===== config.mk =====
export PLATFORM = asap7
export DESIGN_NAME = reorder_buffer
export DESIGN_NICKNAME = d
export VERILOG_FILES = /design/src/rtl/reorder_buffer.sv
export SDC_FILE = /design/constraint.sdc
export NUM_CORES = 1
export LEC_CHECK = 0
export BUFFER_PORTS_ARGS = -buffer_cell BUFx2_ASAP7_75t_R
export CAP_MARGIN = 20
export CORE_MARGIN = 1
export CORE_UTILIZATION = 40
export CORNER = TC
export CTS_CLUSTER_DIAMETER = 8
export CTS_CLUSTER_SIZE = 10
export DETAILED_ROUTE_END_ITERATION = 8
export PLACE_DENSITY_LB_ADDON = 0.2
export SYNTH_ARGS = -nofsm -noshare
export SYNTH_HDL_FRONTEND = slang
export SYNTH_SLANG_ARGS = --single-unit

===== constraint.sdc =====
# times in ps, capacitances in fF
create_clock -name clk -period 1220 [get_ports clk]
set_input_delay 122 -clock clk [delete_from_list [all_inputs] [get_ports clk]]
set_output_delay 122 -clock clk [all_outputs]
set_load 3 [all_outputs]

===== src/rtl/reorder_buffer.sv =====
// In-order retirement buffer: allocate at tail, complete out of order, retire one done head entry per cycle.
// Commit follows completion of the head by one cycle; alloc_ready drops only when all DEPTH entries are occupied.
`ifndef NUM_D_REG
`define NUM_D_REG 64
`endif
`ifndef NUM_S_REG
`define NUM_S_REG 32
`endif

module reorder_buffer #(
  parameter int DEPTH = 16,
  parameter int D_AW  = $clog2(`NUM_D_REG),
  parameter int S_AW  = $clog2(`NUM_S_REG)
) (
  input  logic                     clk,
  input  logic                     n_rst,
  input  logic                     alloc_valid,
  input  logic                     alloc_use_rw,
  input  logic                     alloc_use_rs,
  input  logic [D_AW-1:0]          alloc_prev_rw_addr,
  input  logic [S_AW-1:0]          alloc_prev_rs_addr,
  output logic                     alloc_ready,
  output logic [$clog2(DEPTH)-1:0] alloc_tag,
  input  logic                     complete_valid,
  input  logic [$clog2(DEPTH)-1:0] complete_tag,
  input  logic                     flush,
  output logic                     commit_valid,
  output logic                     commit_use_rw,
  output logic                     commit_use_rs,
  output logic [D_AW-1:0]          commit_prev_rw_addr,
  output logic [S_AW-1:0]          commit_prev_rs_addr,
  output logic [$clog2(DEPTH):0]   count
);

  localparam int AW = $clog2(DEPTH);

  logic [DEPTH-1:0] ent_valid;
  logic [DEPTH-1:0] ent_done;
  logic [DEPTH-1:0] ent_use_rw;
  logic [DEPTH-1:0] ent_use_rs;
  logic [D_AW-1:0]  ent_prev_rw [DEPTH];
  logic [S_AW-1:0]  ent_prev_rs [DEPTH];
  logic [AW-1:0]    head;
  logic [AW-1:0]    tail;
  logic             do_alloc;
  logic             do_complete;

  assign alloc_ready = (count != (AW+1)'(DEPTH));
  assign alloc_tag   = tail;
  assign do_alloc    = alloc_valid & alloc_ready & ~flush;
  assign do_complete = complete_valid & ~flush & ent_valid[complete_tag];

  assign commit_valid        = ent_valid[head] & ent_done[head] & ~flush;
  assign commit_use_rw       = ent_use_rw[head] & commit_valid;
  assign commit_use_rs       = ent_use_rs[head] & commit_valid;
  assign commit_prev_rw_addr = ent_prev_rw[head];
  assign commit_prev_rs_addr = ent_prev_rs[head];

  always_ff @(posedge clk or negedge n_rst) begin
    if (!n_rst) begin
      ent_valid  <= '0;
      ent_done   <= '0;
      ent_use_rw <= '0;
      ent_use_rs <= '0;
      for (int i = 0; i < DEPTH; i++) begin
        ent_prev_rw[i] <= '0;
        ent_prev_rs[i] <= '0;
      end
      head  <= '0;
      tail  <= '0;
      count <= '0;
    end else if (flush) begin
      ent_valid <= '0;
      ent_done  <= '0;
      head      <= '0;
      tail      <= '0;
      count     <= '0;
    end else begin
      if (do_alloc) begin
        ent_valid[tail]   <= 1'b1;
        ent_done[tail]    <= 1'b0;
        ent_use_rw[tail]  <= alloc_use_rw;
        ent_use_rs[tail]  <= alloc_use_rs;
        ent_prev_rw[tail] <= alloc_prev_rw_addr;
        ent_prev_rs[tail] <= alloc_prev_rs_addr;
        tail              <= tail + AW'(1);
      end
      if (do_complete) begin
        ent_done[complete_tag] <= 1'b1;
      end
      // Retirement clears the head last so it wins over a redundant complete to the same entry.
      if (commit_valid) begin
        ent_valid[head] <= 1'b0;
        ent_done[head]  <= 1'b0;
        head            <= head + AW'(1);
      end
      case ({do_alloc, commit_valid})
        2'b10:   count <= count + (AW+1)'(1);
        2'b01:   count <= count - (AW+1)'(1);
        default: count <= count;
      endcase
    end
  end

endmodule

Word-level counts from Yosys, hierarchy flattened
Cells that the tools add are included.
{"block": "totals", "register_bits": 253, "in_bits": 22, "out_inout_bits": 24, "elab_cells": 127}
{"block": "op_classes", "add_sub_neg": 4, "magnitude_cmp": 9, "n_eq_ne": 3, "mux": 46, "bitwise": 18, "n_reduce_logical": 8}
{"cell": "$mux 16", "n": 10}
{"cell": "$bwmux 96", "n": 1}
{"cell": "$bwmux 80", "n": 1}
{"cell": "$and 16x16->16", "n": 3}
{"cell": "$bwmux 16", "n": 2}
{"cell": "$not 16->16", "n": 2}
{"cell": "$or 16x16->16", "n": 2}
{"cell": "$bmux 6 s4", "n": 1}
{"cell": "$demux 6 s4", "n": 1}
{"cell": "$bmux 1 s4", "n": 5}
{"cell": "$bmux 5 s4", "n": 1}
{"cell": "$demux 5 s4", "n": 1}
{"cell": "$mux 5", "n": 4}
{"cell": "$mux 6", "n": 3}
{"cell": "$mux 4", "n": 4}
{"cell": "$lt 4x5->1 const B", "n": 3}
{"cell": "$demux 1 s4", "n": 3}
{"cell": "$ge 4x1->1 const B", "n": 3}
{"cell": "$ge 5x5->1 const B", "n": 2}
{"cell": "$not 4->5", "n": 2}
{"cell": "$pmux 5 s2", "n": 1}
{"cell": "$add 4x1->4 const B", "n": 2}
{"cell": "$and 1x1->1", "n": 8}
{"cell": "$mux 1", "n": 8}
{"cell": "11 further kinds", "n": 15}

Logic depth before layout (Yosys ltp)
Gate-level depths: netlist of the first run.
{"block": "logic_depth", "word_depth": 14, "ltp_mapped": 15, "mapped_depth_nobuf": 13}

Least setup slack after synthesis of the first run
Ideal clock, no wire load.
{"block": "synth_path", "path_type": "reg2reg", "start": "reg head[3]", "end": "reg count[3]", "arrival_time_ps": 449.1, "required_ps": 1201.2, "path_slack_ps": 752.1, "stages_incl_launch_ff": 15, "path_buffers": 1, "synth_period_minus_slack_ps": 467.9, "cell_sequence": "DFFASRHQNx1 > INVx1 > BUFx3 > OA211x2 > NOR3x1 > OR5x1 > NAND2x1 > AND2x2 > FAx1 > INVx1 > FAx1 > INVx1 > AND4x1 > OA21x2 > OA21x2"}
{"block": "synth_between", "elab_chain_len": 7}
{"element": "start, declared", "line": "43", "rtl": "logic [AW-1:0] head;"}
{"element": "start signal, assigned", "line": "95", "rtl": "head <= head + AW'(1);"}
{"element": "$bmux 1 s4", "line": "53", "rtl": "assign commit_valid = ent_valid[head] & ent_done[head] & ~flush;"}
{"element": "$mux 1 (not written as such)", "line": "53"}
{"element": "$and 1x1->1 * (2 in series)", "line": "53"}
{"element": "$eq 2x1->1 / $eq 2x2->1 (equally long branches)", "line": "97", "rtl": "case ({do_alloc, commit_valid})"}
{"element": "$pmux 5 s2", "line": "97"}
{"element": "$mux 5", "line": "72", "rtl": "end else if (flush) begin"}
{"element": "end signal, assigned", "line": "98", "rtl": "2'b10: count <= count + (AW+1)'(1);"}
{"element": "end signal, assigned", "line": "99", "rtl": "2'b01: count <= count - (AW+1)'(1);"}
{"element": "end signal, assigned", "line": "100", "rtl": "default: count <= count;"}
{"element": "end, declared", "line": "32", "rtl": "output logic [$clog2(DEPTH):0] count"}
Every way passes the cells marked *; elsewhere a longest branch is shown, timed or not. The select of a mux whose other input is x is not followed.
A chain may end at the register's enable or synchronous reset.

Final worst setup path of the first run
{"block": "layout_path", "start": "reg head[3]", "end": "out commit_use_rs"}
{"block": "layout_between", "elab_chain_len": 5}
{"element": "$bmux 1 s4", "line": "53"}
{"element": "$mux 1 (not written as such)", "line": "53"}
{"element": "$and 1x1->1 (2 in series)", "line": "53"}
{"element": "$and 1x1->1 *", "line": "55", "rtl": "assign commit_use_rs = ent_use_rs[head] & commit_valid;"}
{"element": "end, declared", "line": "29", "rtl": "output logic commit_use_rs,"}
Marks and branches as above.

==> summary.txt, run 1 <==
Status
  • Status: finished clean

Pwr
  • Peak VDD IR: 0.00122 V
  • Lkg Pwr: 176 nW
  • Total power: approximately 0.6 mW
  • Power per cell area: between 2000 and 3000 nW/µm²

Final layout
  • Final #Nets: 1,760
  • Final Cell Area: 229 µm²
  • Share of layout cells above drive strength 1: 20.3%
  • Number of diodes: 0
  • Total of fill cells in the finished design: approximately 2.7k
  • Most frequent cells in the layout: AO21x1, DFFASRHQNx1, TIEHIx1
  • Sequential cell area: ~96 µm²
  • Commonest non-fill, non-tap cell in the layout: AO21x1
  • Final Core Density: 45.0%
  • Synthesis-to-layout area growth: 10.6%
  • Area occupied by multi-input gates: ~94 µm²
  • Non-filler cells in the finished layout: roughly 1.9k

GRT
  • Grt total ovfl: 0
  • M4 Resource Use GR: 1.61%
  • GRT Total Usage: under 10%
  • M3 Use GR: between 20 and 25%
  • Number of global-route vias before repair: between 10k and 15k
  • Largest net degree at the start of global routing: 160
  • M2 Resource Use GR: 25.0%
  • GR peak layer: M2
  • Global-route wire length before repair: just under 8000 µm

Clock network
  • CTS max path bufs: 3
  • Inserted Clock Buffers: 30
  • # clock sinks: about 250
  • Clock Latency Late Sink: about 99 ps
  • # hold bufs at CTS: 0
  • Postcts setup bufs: 0
  • Clock root buffer: BUFx8
  • PostCTS Resize Cnt: 0
  • CTS H-tree depth: 1
  • CTS clk-pin slew, worst paths: 12 ps
  • CTS tree: built

STA
  • Tmin final: 682 ps
  • Unrepaired setup endpoints after global routing: false
  • Layout Skew: roughly 10 ps
  • Slew @ Worst Pin: around 270 ps
  • Final Hold Viols: 0
  • Final slew viol count: 0
  • Max-slew headroom: about 16%
  • Setup TNS: 0 ps
  • Final WS setup: 539 ps
  • Worst hold margin: ~26 ps
  • Tcrit/Tclk final: a little under three fifths
  • Max Freq: roughly 1500 MHz
  • Final Setup Violations: 0

Logic synthesis
  • Post-synthesis xor/xnor area fraction: 0.465%
  • Yosys warns: 1
  • Largest family of logic cells by synthesized area: simple AND/OR/NAND/NOR gates
  • Syn Inst Count: roughly 1.5k
  • Post-synthesis register bit count: 253
  • Cell Area, Synth: 207 µm²
  • Post-synthesis sequential area ratio: 46.3%
  • Async set or reset register ratio after synthesis: 100%
  • Post-synthesis simple-gate area fraction: 22.5%
  • Top_reg_cell synth: DFFASRHQNx1
  • Post-synthesis compound-gate area fraction: between 20% and 30%
  • Netlist cell types: just over 40
  • Adder-Cell Fraction of Synth Area: less than 1%
  • Syn Area/Cell: 0.136 µm²

Placed design
  • Post-Place Setup Slack: about 600 ps
  • Placed cell area: between 200 and 250 µm²
  • Hpwl dp: around 3100 µm
  • Number of port buffers: 45
  • RePlAce Congestion: approximately 0.57
  • Inst Count DP: between 1.5k and 2k

Setup path
  • Worst-path maximum fanout: 45
  • Startpoint Class: flip-flop
  • Worst setup EP type: primary output
  • Worst setup path class: reg2out
  • CP Data Required Time: about 1100 ps
  • R2R depth: 15
  • Worst EP arrival: 560 ps

Die
  • Core Region: about 510 µm²
  • I/O pin cnt: 46
  • Die X: 24.7 µm
  • Die ar.: just over 600 µm²
  • Starting Density: between 40% and 50%
  • Die height: around 25 µm
  • Core Rows: 83

Hold path
  • Worst hold path type: in2async

Detailed routing
  • DRC: 0
  • 1st-iter DRT viols: roughly 320
  • Vias/cell: ~7.8
  • Via count: about 15k
  • DRT antenna net count: 0
  • WL per Instance: between 2 and 3 µm
  • Pre-Repair DR Iteration Count: 4
  • Routed WL: between 5000 and 6000 µm

Job
  • Number of max-cap violations: 0
[report_power, final]
group	switching [mW]	total, mW	internal [mW]
logic	0.0508	0.0990	0.0481
registers	0.0150	0.228	0.213
clock network	0.101	0.276	0.175
[per-layer routing]
metal,wire length [µm],share of wire [%]
M3,2530,49
M6,0,0
M5,121,2.3
M2,2080,40
M7,0,0
M4,430,8.3
[flip-flops by register name, summed over array words and instances (netlist names)]
signal,count
ent_use_rw,16
count,5
alloc_tag,4
ent_valid,16
head,4
ent_done,16
ent_use_rs,16
ent_prev_rs,80
ent_prev_rw,96
[area by class of cell]
cell class	instances	share of cell area, %
Timing Repair Buffer	61	2.47
Tie cell	253	4.83
Inverter	163	3.15
Sequential cell	253	41.9
Clock buffer	35	4.43
Tap cell	166	2.11
Clock inverter	2	0.0701
Multi-Input combinational cell	974	41.0
[critical path, cell delays in order (launching register included)]
cell and delay (ps):
DFFASRHQNx1 55, BUFx3 59, INVx1 49, BUFx3 66
OA211x2 42, NOR3x1 19, OR5x1 57, AND2x2 29
INVx1 26, OA21x2 28, BUFx2 23
[Yosys cell counts, types with 2 or more instances]
master	n	area, µm²
OR3x1	51	4.46
AO32x1	2	0.233
AOI221x1	6	1.22
BUFx6f	2	0.292
OAI21x1	2	0.233
BUFx2	109	7.95
BUFx4f	2	0.233
DFFASRHQNx1	253	95.9
OR4x1	3	0.306
BUFx3	13	1.14
INVx2	2	0.117
INVx1	160	7.00
XNOR2x2	6	0.962
FAx1	2	0.408
NOR2x1	139	12.2
OR5x1	4	0.467
AND3x1	71	6.21
OA21x2	33	3.37
AND2x2	66	5.77
NAND2x1	134	11.7
AOI211x1	3	0.525
AO21x1	255	22.3
NOR3x1	10	1.60
AND4x1	9	0.919
AOI22x1	7	1.02
AOI21x1	16	1.87
AO31x2	2	0.467
AND5x1	7	0.816
AO21x2	2	0.204
OA211x2	123	14.3
OR2x2	14	1.22
[cells by family after synthesis]
family                   Yosys count
AO/OA/AOI/OAI                    453
flip-flops                       253
other                              1
buffers and inverters            290
AND/OR/NAND/NOR                  513
adder cells (fa/ha/maj)            2
XOR/XNOR                           6
[worst paths after layout]
check | start | to | slack (ps)
setup reg to reg | head[3] | count[3] | 601
hold / removal | n_rst | ent_prev_rw[19] | 26
setup / recovery | head[3] | commit_use_rs | 539
max in group asynchronous | n_rst | ent_prev_rs[57] | 1005
hold reg to reg | ent_valid[1] | ent_valid[1] | 63
min in group clk | ent_valid[1] | ent_valid[1] | 63
Note: power is estimated with default switching activity, not from simulation.
==> run 2, diff against run 1 <==
Settings changed: ABC_AREA set to 1.
Clock period 1220 ps to 555 ps, I/O delays scaled along.
==> summary.txt, run 2 <==
Pwr
  • Lkg Pwr: 167 nW
  • Reg power frac: 39.8%
  • Peak VDD IR: roughly 0.0027 V
  • Logic pwr share: roughly 15%
  • Switching Fraction: ~28%
  • Internal Power: approximately 0.9 mW
  • Power per cell area: around 5600 nW/µm²
  • Clock share of power: 45.6%
  • Sw Pwr: about 0.35 mW

Detailed routing
  • DRT antenna net count: 0
  • DRC: 0
  • Routed WL: between 4000 and 5000 µm
  • Via count: approximately 14k
  • Vias/cell: about 7.5
  • 1st-iter DRT viols: roughly 220
  • WL per Instance: 2.59 µm
  • Pre-Repair DR Iteration Count: 4

Logic synthesis
  • Yosys warns: 1
  • Adder-Cell Fraction of Synth Area: 0.204%
  • Post-synthesis register bit count: approximately 250
  • Syn Area/Cell: ~0.14 µm²
  • Post-synthesis simple-gate area fraction: between 10% and 20%
  • Area share of the largest cell type after synthesis: 48.0%
  • Count leader, synth: INVx1
  • Cell Area, Synth: about 200 µm²
  • Post-synthesis compound-gate area fraction: 25.2%
  • Top_reg_cell synth: DFFASRHQNx1
  • Post-synthesis xor/xnor area fraction: less than 1%
  • Leading area contributor after synthesis: DFFASRHQNx1
  • Synth top area cells: DFFASRHQNx1, AO21x1, NOR2x1, INVx1, AO22x1
  • Netlist cell types: 34
  • Largest family of logic cells by synthesized area: compound AO/OA/AOI/OAI gates
  • Async set or reset register ratio after synthesis: 100%
  • Syn Inst Count: around 1.5k
  • Post-synthesis sequential area ratio: 48.0%
  • Commonest cells post-synth: INVx1, DFFASRHQNx1, AO21x1

Setup path
  • Worst setup EP type: primary output
  • Startpoint Class: flip-flop
  • Worst path buffer plus inverter count: 4
  • Worst EP arrival: between 400 and 500 ps
  • Worst-path maximum fanout: 53
  • Worst path cell trace: BUFx3 -> INVx3 -> NOR2x1 -> BUFx4 -> AO22x1 -> AO221x1 -> AO22x1 -> AO21x1 -> BUFx2
  • Slowest stage delay, CP: roughly 60 ps
  • Slowest-stage cell, CP: DFFASRHQNx1
  • CP delay by family, top: buffers and inverters
  • CP dominant cell by count: AO22x1
  • FF-to-FF Start: head[3]
  • Critical path startpoint: head[0]
  • Worst setup path class: reg2out
  • CP Data Required Time: about 500 ps

Placed design
  • Placed cell area: around 210 µm²
  • RePlAce Congestion: 0.572
  • Number of port buffers: 45
  • Hpwl dp: 2820 µm

GRT
  • Global-route wire length before repair: 7280 µm
  • Number of global-route vias before repair: ~12k
  • GRT Total Usage: 9.89%
  • Grt total ovfl: 0
  • Largest net degree at the start of global routing: roughly 120

Final layout
  • Most frequent cells in the layout: INVx1, DFFASRHQNx1, TIEHIx1
  • Final Core Density: between 40 and 50%
  • Final Cell Area: around 220 µm²
  • Largest register by flop count: ent_prev_rw
  • Share of layout cells above drive strength 1: ~12%
  • Largest regs: ent_prev_rw x96, ent_prev_rs x80
  • Commonest non-fill, non-tap cell in the layout: INVx1
  • Final #Nets: 1,751
  • Number of diodes: 0
  • Synthesis-to-layout area growth: 12.0%
  • Max FFs per register: 96

STA
  • Tmin final: around 530 ps
  • Final Setup Violations: 0
  • Worst hold margin: 3.27 ps
  • Final slew viol count: 0
  • Setup TNS: 0 ps
  • Tcrit/Tclk final: between 90% and 100%
  • Unrepaired setup endpoints after global routing: false
  • Slew @ Worst Pin: roughly 230 ps
  • Final Hold Viols: 0
  • Max Freq: 1870 MHz
  • Max-slew headroom: about 27%
  • Layout Skew: about 12 ps

Clock network
  • Clock Latency Late Sink: 100 ps
  • CTS clk-pin slew, worst paths: 12 ps
  • CTS max path bufs: 3
  • CTS H-tree depth: 1
  • Inserted Clock Buffers: 29
  • # clock sinks: about 250
  • CTS tree: built
  • Clock root buffer: BUFx8

Status
  • Status: finished clean

Hold path
  • Hold_sp: alloc_prev_rs_addr[1]
  • Worst hold path type: in2reg

Die
  • Die X: between 20 and 25 µm
  • Core Rows: 82
  • Starting Density: 40.5%
  • Core Region: between 400 and 500 µm²
  • Die height: 24.4 µm
  • I/O pin cnt: 46
  • Die ar.: around 590 µm²

Job
  • Number of max-cap violations: 0
[run 2: cell count changes after synthesis, moves of 11 or more]
cell / change
OA21x2: +38
AO22x1: +81
AOI21x1: +11
INVx1: +103
OR3x1: -51
AND2x2: -54
NOR2x1: +29
AO221x1: +35
BUFx2: -15
OA211x2: -122
AO21x1: -45
OAI21x1: +25
NAND2x1: -41
[run 2: repair_timing]
action | CTS | global route
resized for setup | 0 | 1
endpoints found under the hold margin | 145 | 0
endpoints found under the setup margin | 0 | 3
setup buffers | 0 | 0
hold buffers | 8 | 0
[run 2: path summary, 6_finish.rpt]
kind,end,slack (ps),cells after the start
min in group asynchronous,ent_prev_rs[1],7,3
max in group asynchronous,ent_use_rw[13],375,4
hold reg to reg,ent_valid[4],66,1
setup reg to reg,count[3],63,12
setup / recovery,commit_prev_rs_addr[2],21,9
hold / removal,ent_prev_rs[36],3,2
[run 2: logic make-up after synthesis]
| family | Yosys count |
|---|---|
| and+or+nand+nor | 372 |
| other | 1 |
| xor gates and xnor gates | 3 |
| buffers and inverters | 368 |
| adders and majority gates | 2 |
| DFF | 253 |
| AOI/OAI and AO/OA | 470 |
[run 2: layout make-up]
class / count / area, µm²
fill: 2506 / 270
tie: 253 / 11.1
clock buffer: 34 / 9.43
timing repair buffer: 74 / 6.11
tap: 164 / 4.78
clock inverter: 1 / 0.146
sequential: 253 / 95.9
multi-input combinational: 847 / 84.6
inverter: 269 / 11.9
[run 2: metal layers]
layer	global-route usage [%]	up-vias	routed length (µm)
M7	0.0378	-	1
M6	0	2	0
M5	1.56	2	109
M4	2.03	84	456
M3	19.2	832	2300
M2	25.8	8212	2050
M1	-	5031	-
[run 2: power by group through the flow]
stage	sequential, mW	combinational [mW]	clock, mW
floorplan	0.504	0.146	0
global placement	0.507	0.181	0
detailed placement	0.507	0.182	0
CTS	0.499	0.184	0.580
global route	0.502	0.195	0.599
finish	0.499	0.184	0.573
[run 2: per-stage QoR]
step	power, mW	cells	setup WS [ps]
2_1_floorplan	0.650	1721	127
5_1_grt	1.29	1895	3.47
3_5_place_dp	0.688	1852	60.9
6_report	1.26	1895	20.7
4_1_cts	1.26	1895	13.5
3_3_place_gp	0.688	1851	70.1
[run 2: worst register-to-register path: cells and delay by family (launching register included)]
kind,cells,stage delay (ps)
fa+ha+maj,2,65
flops,1,107
buf+inv,2,73
simple gates,3,89
xor+xnor,2,70
compound gates,3,68
==> run 3, diff against run 2 <==
Settings changed: ABC_AREA 1 to unset, CAP_MARGIN 20 to 25, CTS_BUF_LIST set to BUFx4_ASAP7_75t_R BUFx8_ASAP7_75t_R.
==> summary.txt, run 3 (synthesis results as in run 1) <==
Setup path
  • FF-to-FF Start: head[1]
  • Critical path startpoint: head[1]
  • Slowest stage delay, CP: roughly 60 ps
  • Worst-path maximum fanout: 132
  • Slowest-stage cell, CP: INVx2
  • Worst EP arrival: just over 500 ps
  • Crit path capture: commit_prev_rs_addr[3]
  • Startpoint Class: flip-flop
  • Worst path buffer plus inverter count: 4
  • FF-to-FF setup slack: 62 ps
  • Number of cells on the critical path: 8
  • Reg2reg end: count[3]
  • Worst path cell trace: BUFx3 -> BUFx10 -> INVx2 -> OAI21x1 -> AO21x1 -> AO21x1 -> AO21x1 -> BUFx2
  • CP delay by family, top: buffers and inverters
  • CP Data Required Time: ~500 ps
  • R2R depth: 14
  • Worst setup EP type: primary output
  • CP dominant cell by count: AO21x1
  • Worst setup path class: reg2out

Placed design
  • Placed cell area: 219 µm²
  • Number of port buffers: between 40 and 50
  • Hpwl dp: around 3100 µm
  • RePlAce Congestion: roughly 0.57
  • Post-Place Setup Slack: just under 70 ps
  • Inst Count DP: around 1.9k

Die
  • I/O pin cnt: between 40 and 50
  • Core Region: ~510 µm²
  • Die height: approximately 25 µm
  • Core Rows: just over 80
  • Starting Density: 40.7%
  • Die ar.: between 600 and 700 µm²
  • Die X: 24.7 µm

GRT
  • Largest net degree at the start of global routing: roughly 130
  • GRT Total Usage: about a tenth
  • Global-route wire length before repair: between 7000 and 8000 µm
  • Number of global-route vias before repair: 12.9k
  • Grt total ovfl: 0

Detailed routing
  • Via count: 14.8k
  • WL M3: approximately 2600 µm
  • Routed WL: between 5000 and 6000 µm
  • DRC: 0
  • Vias/cell: between 7 and 8
  • 1st-iter DRT viols: about 410
  • Pre-Repair DR Iteration Count: 4
  • M2 WL: slightly below 2000 µm
  • M4 WL: roughly 490 µm
  • WL per Instance: ~2.7 µm
  • DRT antenna net count: 0

Status
  • Status: finished with violations
  • Violated checks: negative setup slack

STA
  • Setup TNS: -15.2 ps
  • Slew @ Worst Pin: between 200 and 300 ps
  • Unrepaired setup endpoints after global routing: false
  • Tcrit/Tclk final: 102%
  • Final Hold Viols: 0
  • Final Setup Violations: 2
  • Final WS setup: -13.5 ps
  • Layout Skew: 5.14 ps
  • Max-slew headroom: between 10% and 20%
  • Max Freq: between 1500 and 2000 MHz
  • Final slew viol count: 0
  • Tmin final: around 570 ps

Final layout
  • Non-filler cells in the finished layout: between 1.5k and 2k
  • Commonest non-fill, non-tap cell in the layout: AO21x1
  • Largest regs: ent_prev_rw x96, ent_prev_rs x80
  • Max FFs per register: 96
  • Sequential cell area: ~96 µm²
  • Most frequent cells in the layout: AO21x1, DFFASRHQNx1, TIEHIx1
  • Share of layout cells above drive strength 1: roughly a fifth
  • Synthesis-to-layout area growth: 8.83%
  • Largest register by flop count: ent_prev_rw
  • Area occupied by multi-input gates: 94.0 µm²
  • Final #Nets: between 1.5k and 2k
  • Final Cell Area: 225 µm²
  • Total of fill cells in the finished design: approximately 2.7k
  • Number of diodes: 0

Clock network
  • Clock Latency Late Sink: around 87 ps
  • CTS H-tree depth: 1
  • CTS max path bufs: 3
  • Clock root buffer: BUFx8
  • Inserted Clock Buffers: 30
  • Postcts setup bufs: 0
  • CTS tree: built
  • CTS clk-pin slew, worst paths: approximately 16 ps
  • # clock sinks: approximately 250

Pwr
  • Total power: about 1.1 mW
  • Power per cell area: just under 5000 nW/µm²
  • Peak VDD IR: between 0.002 and 0.0025 V
  • Lkg Pwr: approximately 170 nW

Hold path
  • Worst hold path type: in2async

Job
  • Number of max-cap violations: 0
## run 3: worst min path at each step
stage               depth (start not counted)  slack [ps]               to
floorplan                                   0          34     alloc_tag[0]
global placement                            1          62    ent_valid[11]
detailed placement                          1          63     ent_valid[9]
CTS                                         2          10  ent_prev_rs[26]
global route                                3           6  ent_prev_rw[54]
finish                                      3           9  ent_prev_rw[31]
## run 3: power by group
group / internal (mW) / switching, mW
Sequential: 0.466 / 0.0324
Combinational: 0.105 / 0.110
Clock: 0.203 / 0.189
## run 3: routing by layer
layer	GRT usage [%]	share of wire [%]	vias up
M7	0.0274	0	-
M4	1.58	9.3	115
M6	0	0	0
M5	2.02	2.8	0
M3	20.6	50	891
M2	24.8	38	8568
M1	-	-	5271
## run 3: final cells by class
class / instances / share of cell area [%]
sequential: 253 / 42.6
clock buffer: 34 / 2.58
multi-input combinational: 974 / 41.7
tap: 166 / 2.15
timing repair buffer: 72 / 2.71
inverter: 163 / 3.20
tie: 253 / 4.91
clock inverter: 4 / 0.129
## run 3: timing repair
item                                    4_1_cts  5_1_grt
hold endpoints to repair                     75        0
endpoints found under the setup margin        0        2
resized for setup                             0        2
hold buffers                                  3        0
## run 3: tightest hold or removal path, delay by kind of cell
family,cells,cell delay [ps]
buffers and inverters,3,62
## run 3: through the flow
step                util (%)  hold slack [ps]
floorplan                  -             34.3
global placement        43.1             62.3
detailed placement      43.1             63.1
CTS                     44.3             9.82
global route            44.3             6.14
finish                  44.3             9.30
